## config.mk

```make
export PLATFORM = ihp-sg13g2
export DESIGN_NAME = dcf77_frame_sequencer
export DESIGN_NICKNAME = d
export VERILOG_FILES = /design/src/rtl/dcf77_frame_sequencer.sv
export SDC_FILE = /design/constraint.sdc
export NUM_CORES = 1
export LEC_CHECK = 0
export ABC_AREA = 1
export BUFFER_PORTS_ARGS = -buffer_cell sg13g2_buf_2
export CAP_MARGIN = 20
export CORE_UTILIZATION = 53
export CTS_CLUSTER_DIAMETER = 100
export CTS_CLUSTER_SIZE = 6
export DETAILED_ROUTE_END_ITERATION = 10
export PLACE_DENSITY = 0.77
export REMOVE_ABC_BUFFERS = 1
export SLEW_MARGIN = 20
export SYNTH_ARGS = -nofsm -noshare
export SYNTH_HDL_FRONTEND = slang
export SYNTH_SLANG_ARGS = --single-unit
export TNS_END_PERCENT = 5
```

## constraint.sdc

```tcl
create_clock -name qzt_clk -period 5.6 [get_ports qzt_clk]
set_input_delay 0.84 -clock qzt_clk [delete_from_list [all_inputs] [get_ports qzt_clk]]
set_output_delay 0.84 -clock qzt_clk [all_outputs]
set_load 0.05 [all_outputs]
```

## src/rtl/dcf77_frame_sequencer.sv

```systemverilog
// dcf77_frame_sequencer
// Collects decoded DCF77 second-bits into a 59-bit frame aligned to the
// minute marker. Each complete frame goes into a check buffer and through
// the external parity checker. Frames that pass are published, and the
// block counts consecutive good frames to report lock.
module dcf77_frame_sequencer #(
   parameter int GAP_MAX = 100_000_000,
   parameter int CHK_LAT = 1,
   parameter int LOCK_N  = 3
)(
   input  logic        qzt_clk,
   input  logic        GSR,
   input  logic        bit_valid,
   input  logic        bit_value,
   input  logic        minute_mark,
   input  logic        chk_ok,
   output logic        chk_start,
   output logic [58:0] chk_buf,
   output logic [58:0] frame,
   output logic        frame_valid,
   output logic        frame_err,
   output logic        lock,
   output logic [3:0]  good_cnt
);

   // Collector states
   localparam logic [0:0] COL_HUNT    = 1'b0;
   localparam logic [0:0] COL_COLLECT = 1'b1;

   // Checker handshake states
   localparam logic [1:0] CHK_IDLE  = 2'd0;
   localparam logic [1:0] CHK_START = 2'd1;
   localparam logic [1:0] CHK_WAIT  = 2'd2;

   localparam logic [26:0] GAP_LIMIT  = 27'(GAP_MAX);
   localparam logic [2:0]  LAT_LOAD   = 3'(CHK_LAT);
   localparam logic [3:0]  LOCK_LIMIT = 4'(LOCK_N);
   localparam logic [5:0]  FRAME_BITS = 6'd59;

   // Registered state
   logic [0:0]  col_state_r;
   logic [5:0]  idx_r;
   logic [26:0] gap_r;
   logic [58:0] collect_buf_r;
   logic [1:0]  chk_state_r;
   logic [2:0]  lat_r;
   logic        chk_start_r;
   logic [58:0] chk_buf_r;
   logic [58:0] frame_r;
   logic        frame_valid_r;
   logic        frame_err_r;
   logic [3:0]  good_cnt_r;

   // Next-state signals
   logic [0:0]  col_state_s;
   logic [5:0]  idx_s;
   logic [26:0] gap_s;
   logic [58:0] collect_buf_s;
   logic        chk_req_s;
   logic        col_err_s;
   logic [1:0]  chk_state_s;
   logic [2:0]  lat_s;
   logic        chk_start_s;
   logic        load_s;
   logic        pass_s;
   logic        fail_s;
   logic        drop_s;
   logic [58:0] chk_buf_s;
   logic [58:0] frame_s;
   logic        err_s;
   logic [3:0]  good_cnt_s;

   // Collector: follows minute marks, stores bits, and watches for gaps and overflow
   always_comb begin
      col_state_s   = col_state_r;
      idx_s         = idx_r;
      gap_s         = gap_r;
      collect_buf_s = collect_buf_r;
      chk_req_s     = 1'b0;
      col_err_s     = 1'b0;
      case (col_state_r)
         COL_HUNT: begin
            gap_s = 27'd0;
            if (minute_mark) begin
               col_state_s = COL_COLLECT;
               idx_s       = 6'd0;
            end else begin
               idx_s = idx_r;
            end
         end
         COL_COLLECT: begin
            if (minute_mark) begin
               // A mark takes priority over a coincident bit; that bit is dropped
               idx_s = 6'd0;
               gap_s = 27'd0;
               if (idx_r == FRAME_BITS) begin
                  chk_req_s = 1'b1;
               end else begin
                  col_err_s = 1'b1;
               end
            end else if (bit_valid) begin
               gap_s = 27'd0;
               if (idx_r == FRAME_BITS) begin
                  col_err_s   = 1'b1;
                  col_state_s = COL_HUNT;
                  idx_s       = 6'd0;
               end else begin
                  collect_buf_s[idx_r] = bit_value;
                  idx_s                = idx_r + 6'd1;
               end
            end else if (gap_r + 27'd1 == GAP_LIMIT) begin
               col_err_s   = 1'b1;
               col_state_s = COL_HUNT;
               idx_s       = 6'd0;
               gap_s       = 27'd0;
            end else begin
               gap_s = gap_r + 27'd1;
            end
         end
         default: begin
            col_state_s = COL_HUNT;
            idx_s       = 6'd0;
            gap_s       = 27'd0;
         end
      endcase
   end

   // Checker handshake: issues the start pulse, waits the latency, and samples the result
   always_comb begin
      chk_state_s = chk_state_r;
      lat_s       = lat_r;
      chk_start_s = 1'b0;
      load_s      = 1'b0;
      pass_s      = 1'b0;
      fail_s      = 1'b0;
      drop_s      = 1'b0;
      case (chk_state_r)
         CHK_IDLE: begin
            if (chk_req_s) begin
               chk_state_s = CHK_START;
               chk_start_s = 1'b1;
               load_s      = 1'b1;
            end else begin
               chk_state_s = CHK_IDLE;
            end
         end
         CHK_START: begin
            lat_s       = LAT_LOAD;
            chk_state_s = CHK_WAIT;
         end
         CHK_WAIT: begin
            if (lat_r <= 3'd1) begin
               lat_s       = 3'd0;
               chk_state_s = CHK_IDLE;
               if (chk_ok) begin
                  pass_s = 1'b1;
               end else begin
                  fail_s = 1'b1;
               end
            end else begin
               lat_s = lat_r - 3'd1;
            end
         end
         default: begin
            chk_state_s = CHK_IDLE;
            lat_s       = 3'd0;
         end
      endcase
      // A request while a check is in flight is discarded; chk_buf stays intact
      if (chk_req_s && (chk_state_r != CHK_IDLE)) begin
         drop_s = 1'b1;
      end else begin
         drop_s = 1'b0;
      end
   end

   // Output data path: check buffer copy, published frame, error merge and good counter
   always_comb begin
      chk_buf_s  = chk_buf_r;
      frame_s    = frame_r;
      good_cnt_s = good_cnt_r;
      if (load_s) begin
         chk_buf_s = collect_buf_r;
      end else begin
         chk_buf_s = chk_buf_r;
      end
      if (pass_s) begin
         frame_s = chk_buf_r;
      end else begin
         frame_s = frame_r;
      end
      err_s = col_err_s | fail_s | drop_s;
      if (err_s) begin
         good_cnt_s = 4'd0;
      end else if (pass_s) begin
         if (good_cnt_r >= LOCK_LIMIT) begin
            good_cnt_s = LOCK_LIMIT;
         end else begin
            good_cnt_s = good_cnt_r + 4'd1;
         end
      end else begin
         good_cnt_s = good_cnt_r;
      end
   end

   // State and output registers with synchronous reset
   always_ff @(posedge qzt_clk) begin
      if (GSR) begin
         col_state_r   <= COL_HUNT;
         idx_r         <= 6'd0;
         gap_r         <= 27'd0;
         collect_buf_r <= 59'd0;
         chk_state_r   <= CHK_IDLE;
         lat_r         <= 3'd0;
         chk_start_r   <= 1'b0;
         chk_buf_r     <= 59'd0;
         frame_r       <= 59'd0;
         frame_valid_r <= 1'b0;
         frame_err_r   <= 1'b0;
         good_cnt_r    <= 4'd0;
      end else begin
         col_state_r   <= col_state_s;
         idx_r         <= idx_s;
         gap_r         <= gap_s;
         collect_buf_r <= collect_buf_s;
         chk_state_r   <= chk_state_s;
         lat_r         <= lat_s;
         chk_start_r   <= chk_start_s;
         chk_buf_r     <= chk_buf_s;
         frame_r       <= frame_s;
         frame_valid_r <= pass_s;
         frame_err_r   <= err_s;
         good_cnt_r    <= good_cnt_s;
      end
   end

   assign chk_start   = chk_start_r;
   assign chk_buf     = chk_buf_r;
   assign frame       = frame_r;
   assign frame_valid = frame_valid_r;
   assign frame_err   = frame_err_r;
   assign good_cnt    = good_cnt_r;
   // lock is a pure decode of the good-frame counter
   assign lock        = (good_cnt_r == LOCK_LIMIT);

endmodule

```

# == Yosys cells after proc, flatten, opt, wreduce, memory -nomap -nowiden ==
# Index checks and enable logic that the tools add are counted.
# classes
bitwise,5
n_mux,41
n_reduce_logical,7
eq_ne,8
magnitude_cmp,4
n_addsub,4
# ops
operator,n
$mux 27,3
$bwmux 59,1
$pmux 27 s2,1
$mux 6,5
$add 27x1->27 const B,1
$eq 27x27->1 const B,1
$mux 1,23
$pmux 6 s2,1
$pmux 3 s3,1
$lt 6x7->1 const B,1
$add 6x1->6 const B,1
$demux 1 s6,1
$eq 6x6->1 const B,1
$ge 6x1->1 const B,1
$pmux 2 s3,1
$add 4x1->4 const B,1
$eq 4x2->1 const B,1
$ge 4x2->1 const B,1
$mux 4,1
$ne 2x2->1 const B,2
$ne 4x3->1 const B,1
$reduce_and 4->1,1
$le 3x1->1 const B,1
$mux 3,1
other kinds (12),16
# totals
output_inout_bits,126
regBits,223
inputBits,6
elab_cells,81

# == Logic depth before layout (Yosys ltp) ==
# Gate-level depths: netlist of the first run.
# logic_depth
word_depth,9
mapped_depth,24
mapped_depth_nobuf,24

# == Worst setup path before layout of the first run ==
# Ideal clock, no wire load.
# synth_timing
path_type,register to register
start,register gap_r[0]
end,register gap_r[24]
required_ps,5475
path_stages_with_launch,20
path_slack_ps,3221
t_arrival_ps,2253
setup_time_ps,125
synth_period_minus_slack_ps,2379
path_buffers,1
path_cell_list,dfrbpq_1 > nand2_2 > nor3_2 > nand4_1 > nor3_2 > nand4_1 > nor3_2 > nand4_1 > nor3_2 > nand3_1 > nor2_2 > nand2_1 > nand2_1 > nand2_2 > nand2_2 > nand2_2 > nor2b_2 > inv_4 > buf_16 > nor3_2
# synth_between
elab_chain_cells,6
# synth_lines
element,line_no,text
start: declaration,43,logic [26:0] gap_r;
start signal: assignment,224,gap_r <= gap_s;
$add 27x1->27 (*),"111, 117",
$eq 27x27->1,111,end else if (gap_r + 27'd1 == GAP_LIMIT) begin
$mux 27 (*),111,
$mux 27 (*),101,end else if (bit_valid) begin
$mux 27 (*),92,if (minute_mark) begin
$pmux 27 s2 (*),81,case (col_state_r)
# Every way passes the cells marked *; elsewhere a longest branch is shown, timed or not.
# A chain may end at the register's enable or synchronous reset.

# == Worst setup path after layout of the first run ==
# layout_timing
start,register gap_r[0]
end,register gap_r[21]
# The elaborated chain is that of the path after synthesis.

==> impl_metrics.py, run 1 <==
metrics = {
    "status": {
        "status": "complete, no violations",
    },
    "sta": {
        "relSlewSlack_pct": 77.57,
        "setup_viol": 0,
        "worst_pin_slew_ps": 562.5,
        "grt_setup_unrepaired": "no",
        "drv_fanout": 0,
        "finalHoldViolations": 0,
        "finalCritPeriodShare_pct": 54.17,
        "slew_violations": 0,
        "fin_crit_ps": 3034,
        "whs_ps": 284.0,
        "fin_setup_tns_ps": 0,
        "finClkSkew_ps": 6.252,
        "fmax_mhz": 329.6,
    },
    "floorplan": {
        "ios": 132,
        "die_h_um": 217.2,
        "die_w_um": 217.2,
        "nWellTaps": 0,
        "coreArea_mm2": 0.03232,
        "initial_utilization_pct": 54.45,
        "fp-row-count": 47,
        "design.die.area_mm2": 0.04719,
    },
    "clock_tree": {
        "root_buffer": "buf_8",
        "cts_buffer_depth": 3,
        "cts_tree": "built",
        "htree_levels": 3,
        "numCtsBuffers": 46,
        "clkSinkCount": 221,
        "clk_latency_ps": 300,
        "postCtsSetupBuffers": 0,
        "clk_pin_slew_ps": 20,
        "cts_resized": 0,
        "hold_buffers": 0,
    },
    "logic_synthesis": {
        "synthMuxAreaShare_pct": 0,
        "synth_compound_gate_area_share_pct": 16.56,
        "synth_area_leader_cell": "dfrbpq_1",
        "synth_comb_area_leader": "compound AO/OA/AOI/OAI gates",
        "syn_area_mm2": 0.01760,
        "syn_area_per_cell_um2": 17.27,
        "synth_commonest_cells": "221 x dfrbpq_1, 191 x a21oi_1, 132 x nor3_1",
        "ys_warn_count": 1,
        "netlist_top_cells_area": "dfrbpq_1 62%, a21oi_1 9.8%, nor3_1 6.8%, o21ai_1 6.5%, inv_1 3.7%",
        "yosys.area_share.xor_xnor_pct": 0.3299,
        "synth_most_common_cell": "dfrbpq_1",
        "synth_cell_types": 30,
        "yosys.area_share.simple_pct": 14.74,
        "ys_seq_elements": 221,
        "synth_top_area_share_pct": 61.52,
        "synth_ff_type": "dfrbpq_1",
        "ys_seq_area_share_pct": 61.52,
        "synthCells": 1019,
    },
    "critical_path": {
        "critPathMaxFanout": 6,
        "crit_path_max_incr_delay_ps": 260,
        "endpoint_kind": "flop",
        "cp_common_cell": "nor3_2",
        "cp.arrival_ps": 3200,
        "crit_required_ps": 5770,
        "crit_slowest_cell": "nand4_1",
        "start_kind": "flop",
        "crit_chain": "nand2_2, nor3_2, nand4_1, nor3_2, nand4_1, nor3_2, nand4_1, nor3_2, nand3_1, inv_2, nand2_2, nand2_1, nor2_1, nand2_2, nand2_2, nor2b_2, inv_4, buf_1, buf_1, nor3_2",
        "critPathKind": "reg -> reg",
    },
    "pwr": {
        "ir_drop_mv": 1.850,
        "p_leak_uw": 0.7483,
        "power_density_mw_per_mm2": 170.9,
        "p_total_uw": 3851,
    },
    "layout": {
        "antenna_cells": 0,
        "stdcell_count": 1444,
        "nets": 1448,
        "fin_util_pct": 69.72,
        "layout-drive-gt1-share_pct": 14.75,
        "synthToLayoutAreaGrowth_pct": 28.03,
    },
    "route": {
        "vias": 7967,
        "wl_mm": 33.27,
        "viasPerCell": 5.517,
        "drc": 0,
        "drtPass1Iterations": 5,
        "post_drt_wl_per_cell_um": 23.04,
        "ant_nets": 0,
        "first_iter_violations": 380,
    },
    "global_routing": {
        "antenna_found_initial": 0,
        "grt_max_degree": 9,
        "grt_pass1_vias": 7985,
        "grt_use_total_pct": 9.312,
        "grt.overflow.total": 0,
        "grt_pass1_wl_mm": 52.35,
    },
    "min_path": {
        "hold_class": "reg -> reg",
    },
    "placement": {
        "gp_congestion": 0.5300,
        "place_inst": 1394,
        "hpwl_mm": 24.55,
        "portBuffers": 129,
    },
    "flow_run": {
        "maxCapViolCount": 0,
    },
}
==> per-layer routing <==
layer   GRT usage (%)  part of all wire [%]  vias to the layer above  wire length, um
Metal5              0                  0.20                        -               68
Metal3          14.80                    45                      171            14860
Metal1              -                     -                     4272                -
Metal4         0.1488                   3.3                        4             1096
Metal2          23.21                    52                     3520            17240
==> cell families (layout without fill, tap and decap cells) <==
family | Yosys count | count (layout)
buf+inv | 186 | 390
compound gates | 320 | 320
simple gates | 286 | 286
other cells | 2 | 223
xor+xnor | 4 | 4
flops | 221 | 221
==> state kept, by name (all words and copies together), names as in the netlist <==
signal / cells
chk_buf: 59
chk_start: 1
chk_state_r: 2
col_state_r: 1
collect_buf_r: 59
frame: 59
frame_err: 1
frame_valid: 1
gap_r: 27
good_cnt: 2
idx_r: 6
lat_r: 3
==> worst max-delay path: cells and delay by family, from the launching register on <==
| kind | cells | cell delay [ps] |
|---|---|---|
| buf+inv | 4 | 480 |
| flops | 1 | 210 |
| simple gates | 16 | 2220 |
==> worst paths after layout <==
kind / cells after the start / endpoint / slack (ps) / startpoint
min reg2reg: 2 / collect_buf_r[44] / 280 / collect_buf_r[44]
max reg2reg: 20 / gap_r[21] / 2570 / gap_r[0]
max: 20 / gap_r[21] / 2570 / gap_r[0]
min: 2 / collect_buf_r[44] / 280 / collect_buf_r[44]
==> metrics by stage <==
stage	cell area (um^2)	setup WS (ps)
3_3_place_gp	20500	2723
3_5_place_dp	20500	2586
5_1_grt	22530	2265
4_1_cts	22530	2564
2_1_floorplan	18680	1756
6_report	22530	2566
==> area by class of cell <==
class	count	area, um^2
Sequential cell	221	10830
Fill cell	1496	9787
Inverter	121	665.9
Timing Repair Buffer	219	1823
Multi-Input combinational cell	610	5567
Clock buffer	49	2027
Tie cell	223	1618
Clock inverter	1	5.443
==> cells in the final DEF, fill, tap and decap left out, types with 13 or more instances in the layout <==
cell        n
nor3_2     13
buf_2     129
inv_1     120
o21ai_1   126
dfrbpq_1  221
nor3_1    132
tiehi     221
a21oi_1   191
buf_1      90
nand2_1    46
nor2_1     40
buf_16     40
==> report_power, final <==
group / switching, uW / internal, uW
sequential: 0.930 / 2140
combinational: 48.0 / 9.36
clock: 500 / 1150
total: 549 / 3300
No activity file was read; power rests on OpenSTA's default activity.
==> run 2, diff against run 1 <==
Clock period 5.6 ns to 2.9 ns, I/O delays scaled along.
==> run 2 against run 1 <==
Core utilization is 0.25 points higher. Final cell count up 0.69%. Clock-buffer cell count is the same. Combinational power increased by 95%. Clock skew rose by 2.7 ps. Global-route usage up 0.075 points. Total power grew 93%. Setup slack worse by 2200 ps. Routed wire length is 0.54% higher. Non-clock buffer count increased by 10. Maximum frequency rose by 18%. Die area stayed put. Critical path type unchanged. Largest power group unchanged. Highest routed layer is now Metal4.
==> impl_metrics.py, run 2 (synthesis results as in run 1) <==
metrics = {
    "clock_tree": {
        "root_buffer": "buf_8",
        "clk_latency_ps": 300,
        "numCtsBuffers": 46,
        "htree_levels": 3,
        "postCtsSetupBuffers": 0,
        "clkSinkCount": 221,
        "cts_resized": 0,
        "cts_tree": "built",
        "clk_pin_slew_ps": 20,
        "hold_buffers": 0,
        "cts_buffer_depth": 3,
    },
    "placement": {
        "place_worst_setup_slack_ps": 269.2,
        "portBuffers": 129,
        "hpwl_mm": 24.96,
        "gp_congestion": 0.5317,
    },
    "pwr": {
        "ir_drop_mv": 5.418,
        "p_leak_uw": 0.7417,
        "power_density_mw_per_mm2": 328.5,
        "p_total_uw": 7428,
    },
    "critical_path": {
        "endpoint_kind": "flop",
        "crit_path_max_incr_delay_ps": 210,
        "cp_common_cell": "nor3_2",
        "start_kind": "flop",
        "crit_chain": "nand2_2, nor3_2, nand4_1, nor3_2, nand4_1, buf_2, nor3_2, nand4_1, nor3_2, buf_1, nand3_1, nand2_1, nor2_1, nand2_1, nor2_1, nand2_2, nand2_2, nor2b_2, inv_4, buf_2, nor3_1",
        "critPathKind": "reg -> reg",
        "crit_required_ps": 3060,
        "crit_slowest_cell": "dfrbpq_1",
        "critPathMaxFanout": 8,
        "cp.arrival_ps": 2740,
    },
    "route": {
        "post_drt_wl_per_cell_um": 23.00,
        "drc": 0,
        "first_iter_violations": 383,
        "wl_mm": 33.45,
        "vias": 7904,
        "ant_nets": 0,
        "drtPass1Iterations": 4,
        "viasPerCell": 5.436,
    },
    "floorplan": {
        "coreArea_mm2": 0.03232,
        "initial_utilization_pct": 54.45,
        "design.die.area_mm2": 0.04719,
        "die_h_um": 217.2,
        "die_w_um": 217.2,
        "ios": 132,
        "nWellTaps": 0,
        "fp-row-count": 47,
    },
    "layout": {
        "layout-drive-gt1-share_pct": 14.92,
        "antenna_cells": 0,
        "nets": 1458,
        "final_cell_mix": "221 x dfrbpq_1, 221 x tiehi, 191 x a21oi_1, 133 x buf_2, 132 x nor3_1",
        "fillers": 1503,
        "synthToLayoutAreaGrowth_pct": 28.48,
    },
    "global_routing": {
        "grt_max_degree": 9,
        "grt_use_total_pct": 9.387,
        "grt.overflow.total": 0,
        "grt_pass1_vias": 8099,
        "antenna_found_initial": 0,
        "grt_pass1_wl_mm": 52.86,
    },
    "sta": {
        "worst_pin_slew_ps": 608.6,
        "setup_viol": 0,
        "layout_setup_ws_ps": 322.9,
        "fmax_mhz": 388.0,
        "fin_crit_ps": 2577,
        "whs_ps": 281.7,
        "slew_violations": 0,
        "finalCritPeriodShare_pct": 88.86,
        "drv_fanout": 0,
        "finClkSkew_ps": 8.961,
        "relSlewSlack_pct": 75.73,
        "finalHoldViolations": 0,
    },
    "status": {
        "status": "complete, no violations",
    },
    "min_path": {
        "hold_class": "reg -> reg",
    },
    "flow_run": {
        "maxCapViolCount": 0,
    },
}
## run 2: area by class of cell
| cell class | instances | area (um^2) | area share (%) |
|---|---|---|---|
| Tie cell | 223 | 1618 | 7.157 |
| Sequential cell | 221 | 10830 | 47.88 |
| Multi-Input combinational cell | 610 | 5567 | 24.62 |
| Clock buffer | 49 | 2027 | 8.962 |
| Inverter | 121 | 665.9 | 2.945 |
| Clock inverter | 1 | 5.443 | 0.02407 |
| Timing Repair Buffer | 229 | 1903 | 8.417 |
## run 2: per-layer routing
| metal | track usage [%] | up-vias | routed length [um] |
|---|---|---|---|
| Metal5 | 0 | - | 0 |
| Metal4 | 0 | 0 | 918 |
| Metal3 | 15.45 | 156 | 15110 |
| Metal2 | 22.87 | 3466 | 17420 |
| Metal1 | - | 4282 | - |
## run 2: worst paths after layout
path                    startpoint          endpoint  slack (ps)  cells past startpoint
setup reg to reg          gap_r[0]          gap_r[5]         320                     21
hold reg to reg   collect_buf_r[9]  collect_buf_r[9]         280                      2
setup / recovery          gap_r[0]          gap_r[5]         320                     21
hold / removal    collect_buf_r[9]  collect_buf_r[9]         280                      2
## run 2: power by group
part	switching, uW	total [uW]	internal [uW]
combinational	93.9	112	18.1
sequential	1.81	4140	4140
clock	958	3180	2220
total	1050	7430	6370
## run 2: metrics by stage
step | std cells | util [%] | cell area [um^2] | setup TNS (ps)
after detailed placement | 1401 | 63.61 | 20560 | 0
after global routing | 1454 | 69.97 | 22610 | -6.922
after CTS | 1451 | 69.89 | 22590 | 0
after floorplan | 1175 | - | 18680 | -53880
after global placement | 1401 | 63.61 | 20560 | 0
final | 1454 | 69.97 | 22610 | 0
## run 2: worst max-delay path, delay by kind of cell (launching register included)
kind,cells,cell delay [ps]
AND/OR/NAND/NOR,17,1770
flip-flops,1,210
buffers and inverters,4,460
==> run 3, diff against run 2 <==
Settings changed: CORE_UTILIZATION 53 to 30, PLACE_DENSITY 0.77 to unset.
==> run 3 against run 2 <==
Die area grew 63%. Global-route usage shrank 3.3 points. Combinational power is essentially flat. Design area grew 0.45%.
==> impl_metrics.py, run 3 (synthesis results as in run 1) <==
metrics = {
    "route": {
        "drtPass1Iterations": 5,
        "wl_mm": 35.96,
        "vias": 7911,
        "viasPerCell": 5.411,
        "first_iter_violations": 325,
        "ant_nets": 0,
        "post_drt_wl_per_cell_um": 24.60,
        "drc": 0,
    },
    "critical_path": {
        "critPathKind": "reg -> reg",
        "reg2reg_depth": 22,
        "r2r_end": "gap_r[22]",
        "start_kind": "flop",
        "worst-r2r-setup-slack_ps": 340,
        "critPathMaxFanout": 8,
        "regToRegStartpoint": "gap_r[0]",
        "endpoint_kind": "flop",
        "cp.arrival_ps": 2740,
        "crit_required_ps": 3080,
    },
    "flow_run": {
        "maxCapViolCount": 0,
    },
    "placement": {
        "place_inst": 1407,
        "portBuffers": 129,
        "gp_congestion": 0.4831,
        "hpwl_mm": 26.81,
    },
    "global_routing": {
        "grt_use_total_pct": 6.091,
        "grt_pass1_wl_mm": 55.07,
        "grt.overflow.total": 0,
        "grt_max_degree": 9,
        "grt_pass1_vias": 8154,
        "antenna_found_initial": 0,
    },
    "layout": {
        "stdcell_count": 1462,
        "regArea_mm2": 0.01083,
        "synthToLayoutAreaGrowth_pct": 29.06,
        "multi_input_area_mm2": 0.005567,
        "antenna_cells": 0,
        "fillers": 3582,
        "layout-drive-gt1-share_pct": 15.25,
        "nets": 1464,
        "final_cell_mix": "221 x dfrbpq_1, 221 x tiehi, 191 x a21oi_1, 133 x buf_2, 132 x nor3_1",
    },
    "clock_tree": {
        "htree_levels": 3,
        "clk_pin_slew_ps": 20,
        "numCtsBuffers": 48,
        "cts_resized": 0,
        "clk_latency_ps": 310,
        "cts_buffer_depth": 3,
        "root_buffer": "buf_8",
        "clkSinkCount": 221,
        "cts_tree": "built",
    },
    "min_path": {
        "hold_class": "reg -> reg",
        "whs_path_depth": 1,
        "hold_path_end": "gap_r[0]",
        "hp-start": "gap_r[0]",
    },
    "pwr": {
        "p_leak_uw": 2.298,
        "power_density_mw_per_mm2": 331.8,
        "ir_drop_mv": 4.221,
    },
    "sta": {
        "relSlewSlack_pct": 75.98,
        "finalCritPeriodShare_pct": 88.41,
        "slew_violations": 0,
        "finalHoldViolations": 0,
        "worst_pin_slew_ps": 602.2,
        "fmax_mhz": 390.0,
        "fin_setup_tns_ps": 0,
        "whs_ps": 280.8,
        "drv_fanout": 0,
        "setup_viol": 0,
        "fin_crit_ps": 2564,
        "finClkSkew_ps": 11.00,
    },
    "status": {
        "status": "complete, no violations",
    },
    "floorplan": {
        "initial_utilization_pct": 30.55,
        "design.die.area_mm2": 0.07685,
        "coreArea_mm2": 0.05761,
        "die_h_um": 277.2,
        "fp-row-count": 63,
        "die_w_um": 277.2,
        "nWellTaps": 0,
        "ios": 132,
    },
}
run 3: area by class of cell:
cell class	count	share of cell area, %
clock buffer	50	9.026
clock inverter	4	0.1438
inverter	121	2.932
multi-input combinational	610	24.51
sequential	221	47.66
tie	223	7.125
timing repair buffer	233	8.603
run 3: how the worst max path moves through the flow:
stage / start / to / slack (ps) / depth (start not counted)
final: gap_r[0] / gap_r[22] / 340 / 22
after global routing: gap_r[0] / gap_r[16] / -3 / 22
after CTS: gap_r[0] / gap_r[12] / 300 / 20
after detailed placement: gap_r[0] / gap_r[12] / 310 / 20
after global placement: gap_r[0] / gap_r[12] / 370 / 21
after floorplan: idx_r[1] / chk_buf[0] / -890 / 7
run 3: where the power goes:
| group | switching, uW | internal, uW | total (uW) |
|---|---|---|---|
| sequential | 1.69 | 4140 | 4140 |
| combinational | 94.8 | 18.5 | 113 |
| clock | 1030 | 2250 | 3290 |
| total | 1130 | 6410 | 7540 |
run 3: critical path, stage by stage (launching register included):
cell and delay [ps]:
dfrbpq_1 200, nand2_2 80, nor3_2 120, nand4_1 200, nor3_2 170, nand4_1 160
buf_4 120, nor3_2 120, nand4_1 160, buf_1 130, nor2_1 80, nand3_1 100
nand2_1 50, nand2_1 80, nor2_1 80, nand2_1 60, nor2_1 70, nand2_2 50
nand2_2 50, nor2b_2 60, inv_4 60, buf_2 160, nor2b_2 50
run 3: timing repair:
| item | CTS | global route |
|---|---|---|
| endpoints found under the setup margin | 0 | 8 |
| hold buffers | 0 | 0 |
| setup buffers | 0 | 1 |
run 3: layer usage:
layer	up-vias	track usage [%]	wire length, um	share of wire, %
Metal5	-	0	2	0.0056
Metal4	2	0.03359	1014	2.8
Metal3	117	9.989	16210	45
Metal2	3483	14.79	18740	52
Metal1	4309	-	-	-
run 3: stage by stage:
stage | total power [uW] | area (um^2) | util, % | setup slack, ps
after floorplan | 4238 | 18680 | - | -892.0
after global placement | 4276 | 20620 | 35.79 | 374.8
after detailed placement | 4277 | 20620 | 35.79 | 313.1
after CTS | 7566 | 22700 | 39.40 | 301.0
after global routing | 7713 | 22710 | 39.43 | -2.715
final | 7537 | 22710 | 39.43 | 336.2
